The PDK used here is IHP SG13G2 with a modified .lib file: the timing, capacitance and power values were changed, while the .lef, .gds and wire RC files are unchanged. All results below are for the modified .lib, and differ from what the original PDK gives.

File: src/rtl/peripheral_pkg.sv
// Shared definitions for the peripheral datapath counters and timers.
// Direction/mode encodings and the load clamp helper live here.
package peripheral_pkg;

   typedef enum logic {
      DIR_DN = 1'b0,
      DIR_UP = 1'b1
   } dir_e;

   typedef enum logic {
      MODE_WRAP = 1'b0,
      MODE_SAT  = 1'b1
   } mode_e;

   // Operands are WIDTH+1 bits at most (WIDTH <= 32), so 33 bits covers every instance.
   function automatic logic [32:0] clamp(input logic [32:0] val, input logic [32:0] max);
      return (val > max) ? max : val;
   endfunction

endpackage

File: src/rtl/mod_counter.sv
// Parametrised up/down modulo counter with load, wrap/saturate mode,
// registered terminal-count pulse and sticky overflow flag.
module mod_counter
   import peripheral_pkg::*;
#(
   parameter int unsigned      WIDTH   = 20,
   parameter longint unsigned  MAX_VAL = (64'd1 << WIDTH) - 64'd1
) (
   input  logic             clk,
   input  logic             sclr_n,
   input  logic             clr,
   input  logic             load,
   input  logic [WIDTH-1:0] load_val,
   input  logic             en,
   input  logic             up_dn,
   input  logic             sat,
   input  logic             ovf_clr,
   output logic [WIDTH-1:0] q,
   output logic             tc,
   output logic             ovf
);

   if ((WIDTH < 1) || (WIDTH > 32) || (MAX_VAL > ((64'd1 << WIDTH) - 64'd1))) begin : g_bad_params
      $fatal(1, "mod_counter: WIDTH must be 1..32 and MAX_VAL <= 2**WIDTH-1");
   end

   localparam logic [WIDTH:0] MAXW = (WIDTH + 1)'(MAX_VAL);
   localparam logic [WIDTH:0] ONE  = (WIDTH + 1)'(1);

   logic [WIDTH-1:0] q_q, q_d;
   logic             tc_q, tc_d;
   logic             ovf_q, ovf_d;
   logic [WIDTH:0]   q_ext;
   logic             bnd;

   always_comb begin
      q_d   = q_q;
      tc_d  = 1'b0;
      ovf_d = ovf_q;
      bnd   = 1'b0;
      q_ext = {1'b0, q_q};

      if (clr) begin
         q_d   = '0;
         ovf_d = 1'b0;
      end else begin
         if (load) begin
            q_d = WIDTH'(clamp(33'(load_val), 33'(MAXW)));
         end else if (en) begin
            bnd = (up_dn == DIR_UP) ? (q_ext == MAXW) : (q_ext == '0);
            if (bnd) begin
               if (sat == MODE_WRAP) begin
                  q_d = (up_dn == DIR_UP) ? '0 : WIDTH'(MAXW);
               end
            end else begin
               q_d = (up_dn == DIR_UP) ? WIDTH'(q_ext + ONE) : WIDTH'(q_ext - ONE);
            end
         end
         // A boundary event in the same cycle as ovf_clr leaves the flag set.
         tc_d  = bnd;
         ovf_d = (ovf_q & ~ovf_clr) | bnd;
      end
   end

   always_ff @(posedge clk) begin
      if (!sclr_n) begin
         q_q   <= '0;
         tc_q  <= 1'b0;
         ovf_q <= 1'b0;
      end else begin
         q_q   <= q_d;
         tc_q  <= tc_d;
         ovf_q <= ovf_d;
      end
   end

   assign q   = q_q;
   assign tc  = tc_q;
   assign ovf = ovf_q;

endmodule

File: config.mk
export PLATFORM = ihp-sg13g2
export DESIGN_NAME = mod_counter
export DESIGN_NICKNAME = d
export VERILOG_FILES = /design/src/rtl/peripheral_pkg.sv /design/src/rtl/mod_counter.sv
export SDC_FILE = /design/constraint.sdc
export NUM_CORES = 1
export LEC_CHECK = 0
export ABC_AREA = 1
export BUFFER_PORTS_ARGS = -buffer_cell sg13g2_buf_2
export CAP_MARGIN = 20
export CORE_ASPECT_RATIO = 0.7
export CORE_MARGIN = 22
export CORE_UTILIZATION = 30
export DETAILED_ROUTE_END_ITERATION = 10
export LIB_FILES = /design/modified/sg13g2_stdcell_typ_1p20V_25C.lib
export PLACE_DENSITY = 0.47
export SYNTH_ARGS = -nofsm -noshare
export SYNTH_HDL_FRONTEND = slang
export SYNTH_SLANG_ARGS = --single-unit
File: constraint.sdc
create_clock -name clk -period 2.2 [get_ports clk]
set_input_delay 0.33 -clock clk [delete_from_list [all_inputs] [get_ports clk]]
set_output_delay 0.33 -clock clk [all_outputs]
set_load 0.01 [all_outputs]
File: ihp-sg13g2_excerpts/config.mk
# Some lines of ihp-sg13g2/config.mk
# A value set with ?= is a default, which the design's own settings replace.
export DONT_USE_CELLS += \
sg13g2_lgcp_1 \
sg13g2_sighold \
sg13g2_slgcp_1 \
sg13g2_dfrbp_2
export IO_PLACER_V ?= Metal2
export IO_PLACER_H ?= Metal3
export MIN_ROUTING_LAYER    ?= Metal2
export MAX_ROUTING_LAYER    ?= Metal5
File: ihp-sg13g2_excerpts/tech.lef
# Some lines of ihp-sg13g2/lef/sg13g2_tech.lef
LAYER Metal1
  TYPE ROUTING ;
  DIRECTION HORIZONTAL ;
  PITCH 0.42 ;
  WIDTH 0.16 ;
END Metal1
LAYER Metal2
  TYPE ROUTING ;
  DIRECTION VERTICAL ;
  PITCH 0.48 ;
  WIDTH 0.20 ;
END Metal2
LAYER Metal3
  TYPE ROUTING ;
  DIRECTION HORIZONTAL ;
  PITCH 0.42 ;
  WIDTH 0.20 ;
END Metal3
LAYER Metal4
  TYPE ROUTING ;
  DIRECTION VERTICAL ;
  PITCH 0.48 ;
  WIDTH 0.20 ;
END Metal4
LAYER Metal5
  TYPE ROUTING ;
  DIRECTION HORIZONTAL ;
  PITCH 0.42 ;
  WIDTH 0.20 ;
END Metal5
# Some lines of ihp-sg13g2/lef/sg13g2_stdcell.lef
SITE CoreSite
  CLASS CORE ;
  SIZE 0.48 BY 3.78 ;
END CoreSite
File: ihp-sg13g2_excerpts/setRC.tcl
# Some lines of ihp-sg13g2/setRC.tcl
# Resistance in kohm and capacitance in pF, per um of wire. Final timing uses extracted values instead.
set_layer_rc -layer Metal2 -resistance 2.53519E-03 -capacitance 1.69121E-04
set_layer_rc -layer Metal3 -resistance 1.54329E-03 -capacitance 1.82832E-04
set_layer_rc -layer Metal4 -resistance 6.31424E-04 -capacitance 1.66454E-04
set_layer_rc -layer Metal5 -resistance 6.84051E-04 -capacitance 8.57431E-05
set_wire_rc -signal -resistance 2.07259E-03 -capacitance 1.73072E-04
set_wire_rc -clock -resistance 2.48603E-03 -capacitance 1.44812E-04
File: ihp-sg13g2_excerpts/modified/cells.lib
/* modified .lib: these are not the original PDK's values */
/* An excerpt, not the whole library; the values are the modified ones that the flow read. Cells:
   for some kinds of gate, the type with the most total area after synthesis. It also covers part of
   the worst setup path after layout. Some of that path's arcs have their delay table, with only the
   index points near the path's slews and loads. Further tables are examples, with their first few
   index points only. Everything else is left out. */
/* /design/modified/sg13g2_stdcell_typ_1p20V_25C.lib (modified) */
library (sg13g2_stdcell_typ_1p20V_25C) {
  delay_model : table_lookup;
  capacitive_load_unit (1,pf);
  leakage_power_unit : "1pW";
  time_unit : "1ns";
  voltage_unit : "1V";
  input_threshold_pct_fall : 50;
  input_threshold_pct_rise : 50;
  nom_voltage : 1.2;
  output_threshold_pct_fall : 50;
  output_threshold_pct_rise : 50;
  slew_lower_threshold_pct_fall : 20;
  slew_lower_threshold_pct_rise : 20;
  slew_upper_threshold_pct_fall : 80;
  slew_upper_threshold_pct_rise : 80;
  power_lut_template (POWER_7x7ds1) {
    variable_1 : input_transition_time;
    variable_2 : total_output_net_capacitance;
  }
  lu_table_template (TIMING_DELAY_7x7ds1) {
    variable_1 : input_net_transition;
    variable_2 : total_output_net_capacitance;
  }
  power_lut_template (passive_POWER_7x1ds1) {
    variable_1 : input_transition_time;
  }
  cell (sg13g2_a21oi_1) {
    area : 9.072;
    cell_leakage_power : 77.8444;
    pin (Y) {
      direction : "output";
      function : "!((A1*A2)+B1)";
      timing () {
        related_pin : "A1";
        timing_sense : negative_unate;
        timing_type : combinational;
        cell_rise (TIMING_DELAY_7x7ds1) {
          index_1 ("0.0186, 0.0966");
          index_2 ("0.001, 0.0234");
          values ( \
            "0.0445647, 0.169768", \
            "0.0690154, 0.200604" \
          );
        }
      }
    }
    pin (A1) {
      direction : "input";
      capacitance : 0.00328517;
      rise_capacitance : 0.00325465;
      fall_capacitance : 0.00331569;
    }
    pin (A2) {
      direction : "input";
      capacitance : 0.00332394;
      rise_capacitance : 0.00337444;
      fall_capacitance : 0.00327344;
    }
    pin (B1) {
      direction : "input";
      capacitance : 0.00313734;
      rise_capacitance : 0.00321419;
      fall_capacitance : 0.00306049;
    }
  }
  cell (sg13g2_and2_1) {
    area : 9.072;
    cell_leakage_power : 110.088;
    pin (X) {
      direction : "output";
      function : "(A*B)";
      timing () {
        related_pin : "A";
        timing_sense : positive_unate;
        timing_type : combinational;
        cell_rise (TIMING_DELAY_7x7ds1) {
          index_1 ("0.0186, 0.0966");
          index_2 ("0.001, 0.0234");
          values ( \
            "0.0404415, 0.0824", \
            "0.0600772, 0.102629" \
          );
        }
      }
    }
    pin (A) {
      direction : "input";
      capacitance : 0.00277139;
      rise_capacitance : 0.00277336;
      fall_capacitance : 0.00276941;
    }
    pin (B) {
      direction : "input";
      capacitance : 0.00276437;
      rise_capacitance : 0.00282256;
      fall_capacitance : 0.00270619;
    }
  }
  cell (sg13g2_buf_1) {
    area : 7.2576;
    pin (X) {
      direction : "output";
      function : "A";
      timing () {
        related_pin : "A";
        timing_sense : positive_unate;
        timing_type : combinational;
        cell_rise (TIMING_DELAY_7x7ds1) {
          index_1 ("0.0186, 0.0966, 0.174");
          index_2 ("0.001, 0.0234, 0.039, 0.0648");
          values ( \
            "0.0382697, 0.0887925, 0.122346, 0.177731", \
            "0.0638902, 0.114906, 0.148514, 0.203811", \
            "0.0799168, 0.1315, 0.165044, 0.220435" \
          );
        }
      }
    }
    pin (A) {
      direction : "input";
      capacitance : 0.00278397;
      rise_capacitance : 0.00282006;
      fall_capacitance : 0.00274788;
    }
  }
  cell (sg13g2_buf_16) {
    area : 45.36;
    cell_leakage_power : 1136.02;
    pin (X) {
      direction : "output";
      function : "A";
    }
    pin (A) {
      direction : "input";
      capacitance : 0.0209714;
      rise_capacitance : 0.021323;
      fall_capacitance : 0.0206197;
    }
  }
  cell (sg13g2_dfrbpq_1) {
    area : 48.9888;
    cell_leakage_power : 265.468;
    pin (Q) {
      direction : "output";
      function : "IQ";
      timing () {
        related_pin : "CLK";
        timing_sense : non_unate;
        timing_type : rising_edge;
        cell_fall (TIMING_DELAY_7x7ds1) {
          index_1 ("0.0186, 0.0966");
          index_2 ("0.0234, 0.039, 0.0648");
          values ( \
            "0.223756, 0.260792, 0.321919", \
            "0.264133, 0.301315, 0.36241" \
          );
        }
      }
    }
    pin (CLK) {
      direction : "input";
      capacitance : 0.00240962;
      rise_capacitance : 0.00258333;
      fall_capacitance : 0.00220696;
      internal_power () {
        rise_power (passive_POWER_7x1ds1) {
          index_1 ("0.0186, 0.0966, 0.174");
          values ( \
            "0.00618621, 0.00596988, 0.00598466" \
          );
        }
      }
    }
    pin (D) {
      direction : "input";
      capacitance : 0.00123507;
      rise_capacitance : 0.00122629;
      fall_capacitance : 0.00124386;
    }
    pin (RESET_B) {
      direction : "input";
      capacitance : 0.00442539;
      rise_capacitance : 0.00443403;
      fall_capacitance : 0.00441819;
    }
    ff (IQ,IQN) {
      clear : "RESET_B'";
      clocked_on : "CLK";
      next_state : "D";
    }
  }
  cell (sg13g2_inv_1) {
    area : 5.4432;
    cell_leakage_power : 54.1828;
    pin (Y) {
      direction : "output";
      function : "!(A)";
      internal_power () {
        related_pin : "A";
        rise_power (POWER_7x7ds1) {
          index_1 ("0.0186, 0.0966");
          index_2 ("0.001, 0.0234");
          values ( \
            "0.00119951, 0.0015425", \
            "0.00119916, 0.00135157" \
          );
        }
      }
    }
    pin (A) {
      direction : "input";
      capacitance : 0.00260938;
      rise_capacitance : 0.00265647;
      fall_capacitance : 0.0025623;
    }
  }
  cell (sg13g2_inv_4) {
    area : 10.8864;
    pin (Y) {
      direction : "output";
      function : "!(A)";
      timing () {
        related_pin : "A";
        timing_sense : negative_unate;
        timing_type : combinational;
        cell_rise (TIMING_DELAY_7x7ds1) {
          index_1 ("0.0186, 0.0966, 0.174");
          index_2 ("0.001, 0.0936");
          values ( \
            "0.0110286, 0.0557103", \
            "0.0205036, 0.0837038", \
            "0.0250608, 0.105824" \
          );
        }
      }
    }
    pin (A) {
      direction : "input";
      capacitance : 0.0102112;
      rise_capacitance : 0.0103943;
      fall_capacitance : 0.010028;
    }
  }
  cell (sg13g2_nand2_1) {
    area : 7.2576;
    cell_leakage_power : 46.31;
    pin (Y) {
      direction : "output";
      function : "!(A*B)";
      internal_power () {
        related_pin : "B";
        rise_power (POWER_7x7ds1) {
          index_1 ("0.0186, 0.0966, 0.174");
          index_2 ("0.001, 0.0234, 0.039");
          values ( \
            "0.00117007, 0.00125857, 0.00124377", \
            "0.00107857, 0.00117692, 0.00118003", \
            "0.00114835, 0.00113993, 0.00116218" \
          );
        }
      }
    }
    pin (A) {
      direction : "input";
      capacitance : 0.00317452;
      rise_capacitance : 0.0032204;
      fall_capacitance : 0.00312864;
    }
    pin (B) {
      direction : "input";
      capacitance : 0.00327593;
      rise_capacitance : 0.00340563;
      fall_capacitance : 0.00314622;
    }
  }
  cell (sg13g2_nand3_1) {
    area : 9.072;
    pin (Y) {
      direction : "output";
      function : "!(A*B*C)";
      timing () {
        related_pin : "A";
        timing_sense : negative_unate;
        timing_type : combinational;
        cell_rise (TIMING_DELAY_7x7ds1) {
          index_1 ("0.0186, 0.0966");
          index_2 ("0.001, 0.0234");
          values ( \
            "0.0171645, 0.0598894", \
            "0.0330271, 0.0886866" \
          );
        }
      }
    }
    pin (A) {
      direction : "input";
      capacitance : 0.00316775;
      rise_capacitance : 0.00320731;
      fall_capacitance : 0.00312818;
    }
    pin (B) {
      direction : "input";
      capacitance : 0.00331044;
      rise_capacitance : 0.0034264;
      fall_capacitance : 0.00319448;
    }
    pin (C) {
      direction : "input";
      capacitance : 0.00327709;
      rise_capacitance : 0.00341028;
      fall_capacitance : 0.0031439;
    }
  }
  cell (sg13g2_nor2_1) {
    area : 7.2576;
    cell_leakage_power : 43.9495;
    pin (Y) {
      direction : "output";
      function : "!(A+B)";
    }
    pin (A) {
      direction : "input";
      capacitance : 0.00258458;
      rise_capacitance : 0.00256035;
      fall_capacitance : 0.0026088;
    }
    pin (B) {
      direction : "input";
      capacitance : 0.0024812;
      rise_capacitance : 0.00254385;
      fall_capacitance : 0.00241854;
    }
  }
  cell (sg13g2_nor2_2) {
    area : 10.8864;
    pin (Y) {
      direction : "output";
      function : "!(A+B)";
      timing () {
        related_pin : "A";
        timing_sense : negative_unate;
        timing_type : combinational;
        cell_rise (TIMING_DELAY_7x7ds1) {
          index_1 ("0.0966, 0.174");
          index_2 ("0.001, 0.0234, 0.039");
          values ( \
            "0.0552007, 0.12047, 0.161085", \
            "0.0656396, 0.141442, 0.184426" \
          );
        }
      }
    }
    pin (A) {
      direction : "input";
      capacitance : 0.00493282;
      rise_capacitance : 0.00489396;
      fall_capacitance : 0.00497168;
    }
    pin (B) {
      direction : "input";
      capacitance : 0.00476367;
      rise_capacitance : 0.00488845;
      fall_capacitance : 0.00463888;
    }
  }
  cell (sg13g2_o21ai_1) {
    area : 9.072;
    cell_leakage_power : 77.2504;
    pin (Y) {
      direction : "output";
      function : "!((A1+A2)*B1)";
      timing () {
        related_pin : "A1";
        timing_sense : negative_unate;
        timing_type : combinational;
        cell_rise (TIMING_DELAY_7x7ds1) {
          index_1 ("0.0186, 0.0966");
          index_2 ("0.001, 0.0234, 0.039");
          values ( \
            "0.0688467, 0.230336, 0.340914", \
            "0.0982087, 0.263713, 0.374582" \
          );
        }
      }
    }
    pin (A1) {
      direction : "input";
      capacitance : 0.0034727;
      rise_capacitance : 0.00356811;
      fall_capacitance : 0.00337729;
    }
    pin (A2) {
      direction : "input";
      capacitance : 0.00344082;
      rise_capacitance : 0.00363337;
      fall_capacitance : 0.00324827;
    }
    pin (B1) {
      direction : "input";
      capacitance : 0.00330592;
      rise_capacitance : 0.00339861;
      fall_capacitance : 0.00321323;
    }
  }
  cell (sg13g2_tiehi) {
    area : 7.2576;
    cell_leakage_power : 26.7104;
    pin (L_HI) {
      direction : "output";
      function : "1";
    }
  }
  cell (sg13g2_xnor2_1) {
    area : 14.5152;
    cell_leakage_power : 138.285;
    pin (Y) {
      direction : "output";
      function : "!(A^B)";
      timing () {
        related_pin : "A";
        timing_sense : non_unate;
        timing_type : combinational;
        cell_rise (TIMING_DELAY_7x7ds1) {
          index_1 ("0.0186, 0.0966");
          index_2 ("0.001, 0.0234, 0.039");
          values ( \
            "0.0511323, 0.17523, 0.259766", \
            "0.0770215, 0.205468, 0.290346" \
          );
        }
      }
    }
    pin (A) {
      direction : "input";
      capacitance : 0.00612775;
      rise_capacitance : 0.00616393;
      fall_capacitance : 0.00609157;
    }
    pin (B) {
      direction : "input";
      capacitance : 0.00554626;
      rise_capacitance : 0.00556947;
      fall_capacitance : 0.00552304;
    }
  }
}
Results with the modified .lib:
### Use of the excerpt's cells after synthesis

Cells by type
* dfrbpq_1: number 22, area of all instances 1077.8 µm²
* nand2_1: number 112, area of all instances 812.9 µm²
* nand3_1: number 29, area of all instances 263.1 µm²
* inv_1: number 44, area of all instances 239.5 µm²
* xnor2_1: number 15, area of all instances 217.7 µm²
* buf_16: number 3, area of all instances 136.1 µm²
* nor2_1: number 17, area of all instances 123.4 µm²
* nor2_2: number 6, area of all instances 65.3 µm²
* o21ai_1: number 7, area of all instances 63.5 µm²
* a21oi_1: number 6, area of all instances 54.4 µm²
* inv_4: number 2, area of all instances 21.8 µm²
* and2_1: number 2, area of all instances 18.1 µm²
* buf_1: number 2, area of all instances 14.5 µm²
* tiehi: number 1, area of all instances 7.3 µm²
* other types (19): number 77, area of all instances 923.5 µm²
* all cells: number 345, area of all instances 4038.8 µm²

### Slew, load and delay along the final worst setup path

With extracted wires. A load is pins plus wire; the timer also models wire resistance, so a delay can differ from the table's value at that load.

* path kind: flip-flop to flip-flop
* launch clock arrival: 0.1491 ns

Arcs
* dfrbpq_1: pins CLK to Q, edge in and out rise to fall, input wire delay 0.0000 ns, input slew 0.0384 ns, fanout 6, output load 0.0416 pF, cell delay 0.2768 ns, output arrival 0.4259 ns
* nor2_2: pins A to Y, edge in and out fall to rise, input wire delay 0.0006 ns, input slew 0.1417 ns, fanout 3, output load 0.0189 pF, cell delay 0.1181 ns, output arrival 0.5446 ns
* nand3b_1: pins B to Y, edge in and out rise to fall, input wire delay 0.0003 ns, input slew 0.0980 ns, fanout 2, output load 0.0102 pF, cell delay 0.0943 ns, output arrival 0.6392 ns
* nor4_1: pins D to Y, edge in and out fall to rise, input wire delay 0.0001 ns, input slew 0.0749 ns, fanout 1, output load 0.0044 pF, cell delay 0.1142 ns, output arrival 0.7535 ns
* nand3_1: pins A to Y, edge in and out rise to fall, input wire delay 0.0000 ns, input slew 0.1208 ns, fanout 1, output load 0.0036 pF, cell delay 0.0617 ns, output arrival 0.8152 ns
* nand2_1: pins A to Y, edge in and out fall to rise, input wire delay 0.0000 ns, input slew 0.0468 ns, fanout 2, output load 0.0100 pF, cell delay 0.0396 ns, output arrival 0.8548 ns
* nand2_1: pins A to Y, edge in and out rise to fall, input wire delay 0.0001 ns, input slew 0.0403 ns, fanout 2, output load 0.0092 pF, cell delay 0.0488 ns, output arrival 0.9037 ns
* nand2_1: pins A to Y, edge in and out fall to rise, input wire delay 0.0001 ns, input slew 0.0436 ns, fanout 1, output load 0.0087 pF, cell delay 0.0360 ns, output arrival 0.9398 ns
* nand2_2: pins A to Y, edge in and out rise to fall, input wire delay 0.0001 ns, input slew 0.0323 ns, fanout 7, output load 0.0394 pF, cell delay 0.0792 ns, output arrival 1.0192 ns
* inv_4: pins A to Y, edge in and out fall to rise, input wire delay 0.0004 ns, input slew 0.0906 ns, fanout 5, output load 0.0204 pF, cell delay 0.0327 ns, output arrival 1.0522 ns
* buf_1: pins A to X, edge in and out rise to rise, input wire delay 0.0001 ns, input slew 0.0258 ns, fanout 6, output load 0.0318 pF, cell delay 0.1089 ns, output arrival 1.1612 ns
* buf_1: pins A to X, edge in and out rise to rise, input wire delay 0.0006 ns, input slew 0.1041 ns, fanout 8, output load 0.0464 pF, cell delay 0.1650 ns, output arrival 1.3269 ns
* nand2_1: pins A to Y, edge in and out rise to fall, input wire delay 0.0021 ns, input slew 0.1495 ns, fanout 1, output load 0.0041 pF, cell delay 0.0534 ns, output arrival 1.3823 ns
* nand3_1: pins A to Y, edge in and out fall to rise, input wire delay 0.0000 ns, input slew 0.0384 ns, fanout 1, output load 0.0046 pF, cell delay 0.0285 ns, output arrival 1.4108 ns
* nand2_1: pins A to Y, edge in and out rise to fall, input wire delay 0.0000 ns, input slew 0.0264 ns, fanout 1, output load 0.0039 pF, cell delay 0.0300 ns, output arrival 1.4408 ns
* inv_1: pins A to Y, edge in and out fall to rise, input wire delay 0.0000 ns, input slew 0.0330 ns, fanout 1, output load 0.0018 pF, cell delay 0.0175 ns, output arrival 1.4584 ns

* arrival time: 1.4584 ns
* required time: 2.2331 ns
* setup slack: 0.7747 ns

Results with the modified .lib:
==> results.json <==
{
  "r2r_setup_slack_ps": 770,
  "io_buffers": 49,
  "yosysTopAreaCell": "dfrbpq_1",
  "syn-instance-count": 345,
  "antenna_cells": 0,
  "dpl_cell_area_um2": 4520,
  "grt_usage_pct": 5.43,
  "cts_buffers": 5,
  "dieArea_um2": 25800,
  "crit_fanout": 8,
  "clock.fmax_mhz": 702,
  "clock_latency_ps": 150,
  "finalCritPeriodShare_pct": 64.8,
  "wl_um": 10200,
  "clockBufferDepth": 2,
  "hold_violations": 0,
  "fillCellCount": 943,
  "worst_ir_drop_vdd_mv": 3.94,
  "fin_worst_skew_ps": 8.13,
  "rows": 25,
  "dpl_worst_slack_ps": 648,
  "tns_ps": 0,
  "relSlewSlack_pct": 86.7,
  "fp.coreArea_um2": 13100,
  "dr.pass1.iters": 5,
  "worst_pin_slew_ps": 332,
  "netlist.area_leader.share_pct": 26.7,
  "cts_setup_buffers": 0,
  "antenna_found_initial": 0,
  "vias": 2246,
  "final_layout_size_suffix_gt1_share_pct": 21.7,
  "cap_violations": 0,
  "worst_hold_slack_ps": 289,
  "finalNetCount": 456,
  "cts_sinks": 22,
  "fin_area_um2": 4610,
  "setup_viol": 0,
  "layout_setup_ws_ps": 775,
  "synth.avg_cell_area_um2": 11.7,
  "rsz0062_at_grt": "false",
  "critical_path_class": "reg2reg",
  "maxSlewViolCount": 0,
  "power.density_nw_per_um2": 153,
  "ys_seq_area_share_pct": 26.7,
  "start_util_pct": 30.9,
  "outcome": "finished, final reports clean",
  "grt_pass1_vias": 2425,
  "total_leakage_power_nw": 256,
  "hold_buffers": 0,
  "cts_htree_levels": 2,
  "hp-class": "reg2reg",
  "yosysUniqueCellTypes": 33,
  "via_per_inst": 5.25,
  "yosysWarnings": 1,
  "wl_per_cell_um": 23.9,
  "worst_ep_arrival_time_ps": 1460,
  "taps": 0,
  "required_ps": 2230,
  "fin_crit_ps": 1430,
  "mostFrequentLayoutCells": "112 x nand2_1, 49 x buf_2, 46 x inv_1, 29 x nand3_1, 23 x nand2_2",
  "syn_area_um2": 4040,
  "gp_congestion": 0.520,
  "cts_tree": "built",
  "die_h_um": 141,
  "die_w_um": 183,
  "area_delta_synth_final_pct": 14.1,
  "startpoint_type": "flop",
  "grt_pass1_wl_um": 15700,
  "postRouteAntennaNets": 0,
  "grt.overflow.total": 0,
  "cts_resized": 0,
  "ys_top_cells_by_area": "dfrbpq_1 27%, nand2_1 20%, nand3_1 6.5%, nand2_2 6.2%, inv_1 5.9%",
  "drv_fanout": 0,
  "drt_iter0_markers": 74,
  "pin_count": 50,
  "drcViolationCount": 0,
  "place_hpwl_um": 8570,
  "clkSlewWorstSetupHoldPaths_ps": 40,
  "grt_max_degree": 9,
  "end_kind": "flop",
  "cts-root-buf": "buf_4",
  "final_common_cell": "nand2_1",
  "yosys_register_bits": 22
}
[metal layers]
metal | track usage [%] | vias to the layer above | wire length [µm]
Metal1 | - | 1232 | -
Metal2 | 11.0 | 993 | 4640
Metal3 | 10.7 | 19 | 5490
Metal4 | 0 | 2 | 90
Metal5 | 0 | - | 7
[Yosys cell counts]
| master | number |
|---|---|
| a21o_1 | 2 |
| a21oi_1 | 6 |
| a221oi_1 | 1 |
| a22oi_1 | 1 |
| and2_1 | 2 |
| buf_1 | 2 |
| buf_16 | 3 |
| buf_2 | 1 |
| buf_4 | 1 |
| buf_8 | 2 |
| dfrbpq_1 | 22 |
| inv_1 | 44 |
| inv_2 | 2 |
| inv_4 | 2 |
| nand2_1 | 112 |
| nand2_2 | 23 |
| nand2b_1 | 6 |
| nand2b_2 | 3 |
| nand3_1 | 29 |
| nand3b_1 | 3 |
| nand4_1 | 9 |
| nor2_1 | 17 |
| nor2_2 | 6 |
| nor2b_1 | 2 |
| nor2b_2 | 1 |
| nor3_1 | 3 |
| nor3_2 | 1 |
| nor4_1 | 3 |
| nor4_2 | 1 |
| o21ai_1 | 7 |
| tiehi | 1 |
| xnor2_1 | 15 |
| xor2_1 | 12 |
[state kept, by name, indices dropped and copies added, names as in the netlist]
| signal | count |
|---|---|
| q | 20 |
| tc | 1 |
| ovf | 1 |
[layout make-up]
| class | instances | area, µm² | share of cell area [%] |
|---|---|---|---|
| clock buffer | 5 | 72.6 | 1.58 |
| tie | 22 | 160 | 3.47 |
| timing repair buffer | 64 | 553 | 12.0 |
| multi-input combinational | 265 | 2460 | 53.3 |
| inverter | 48 | 276 | 5.99 |
| sequential | 22 | 1080 | 23.4 |
| clock inverter | 2 | 10.9 | 0.236 |
[stage by stage]
step	power, mW	util (%)	std cells
finish	0.704	35.3	428
global route	0.762	35.3	428
CTS	0.719	35.3	428
detailed placement	0.555	34.6	421
global placement	0.557	34.6	421
floorplan	0.489	-	366
[cells by family after synthesis]
family	after synthesis	synth area share, %
DFF	22	26.7
xor gates and xnor gates	27	9.70
buffers and inverters	57	12.3
and+or+nand+nor	221	46.9
other	1	0.180
AOI/OAI and AO/OA	17	4.18
[critical path: stages (launching register included)]
cell and delay (ps):
dfrbpq_1 280, nor2_2 120, nand3b_1 90, nor4_1 110, nand3_1 60, nand2_1 40
nand2_1 50, nand2_1 40, nand2_2 80, inv_4 30, buf_1 110, buf_1 170
nand2_1 50, nand3_1 30, nand2_1 30, inv_1 20
[report_power, final]
group | switching, mW | internal (mW)
combinational | 0.154 | 0.0624
sequential | 0.0195 | 0.315
clock | 0.108 | 0.0452
[worst paths after layout]
kind	startpoint	end	cells past startpoint
worst min register to register	ovf$_SDFF_PP0_	ovf$_SDFF_PP0_	2
worst max-delay path	q[13]$_SDFFE_PP0P_	q[5]$_SDFFE_PP0P_	15
worst max register to register	q[13]$_SDFFE_PP0P_	q[5]$_SDFFE_PP0P_	15
worst min-delay path	ovf$_SDFF_PP0_	ovf$_SDFF_PP0_	2
Note: power is estimated with default switching activity, not from simulation.
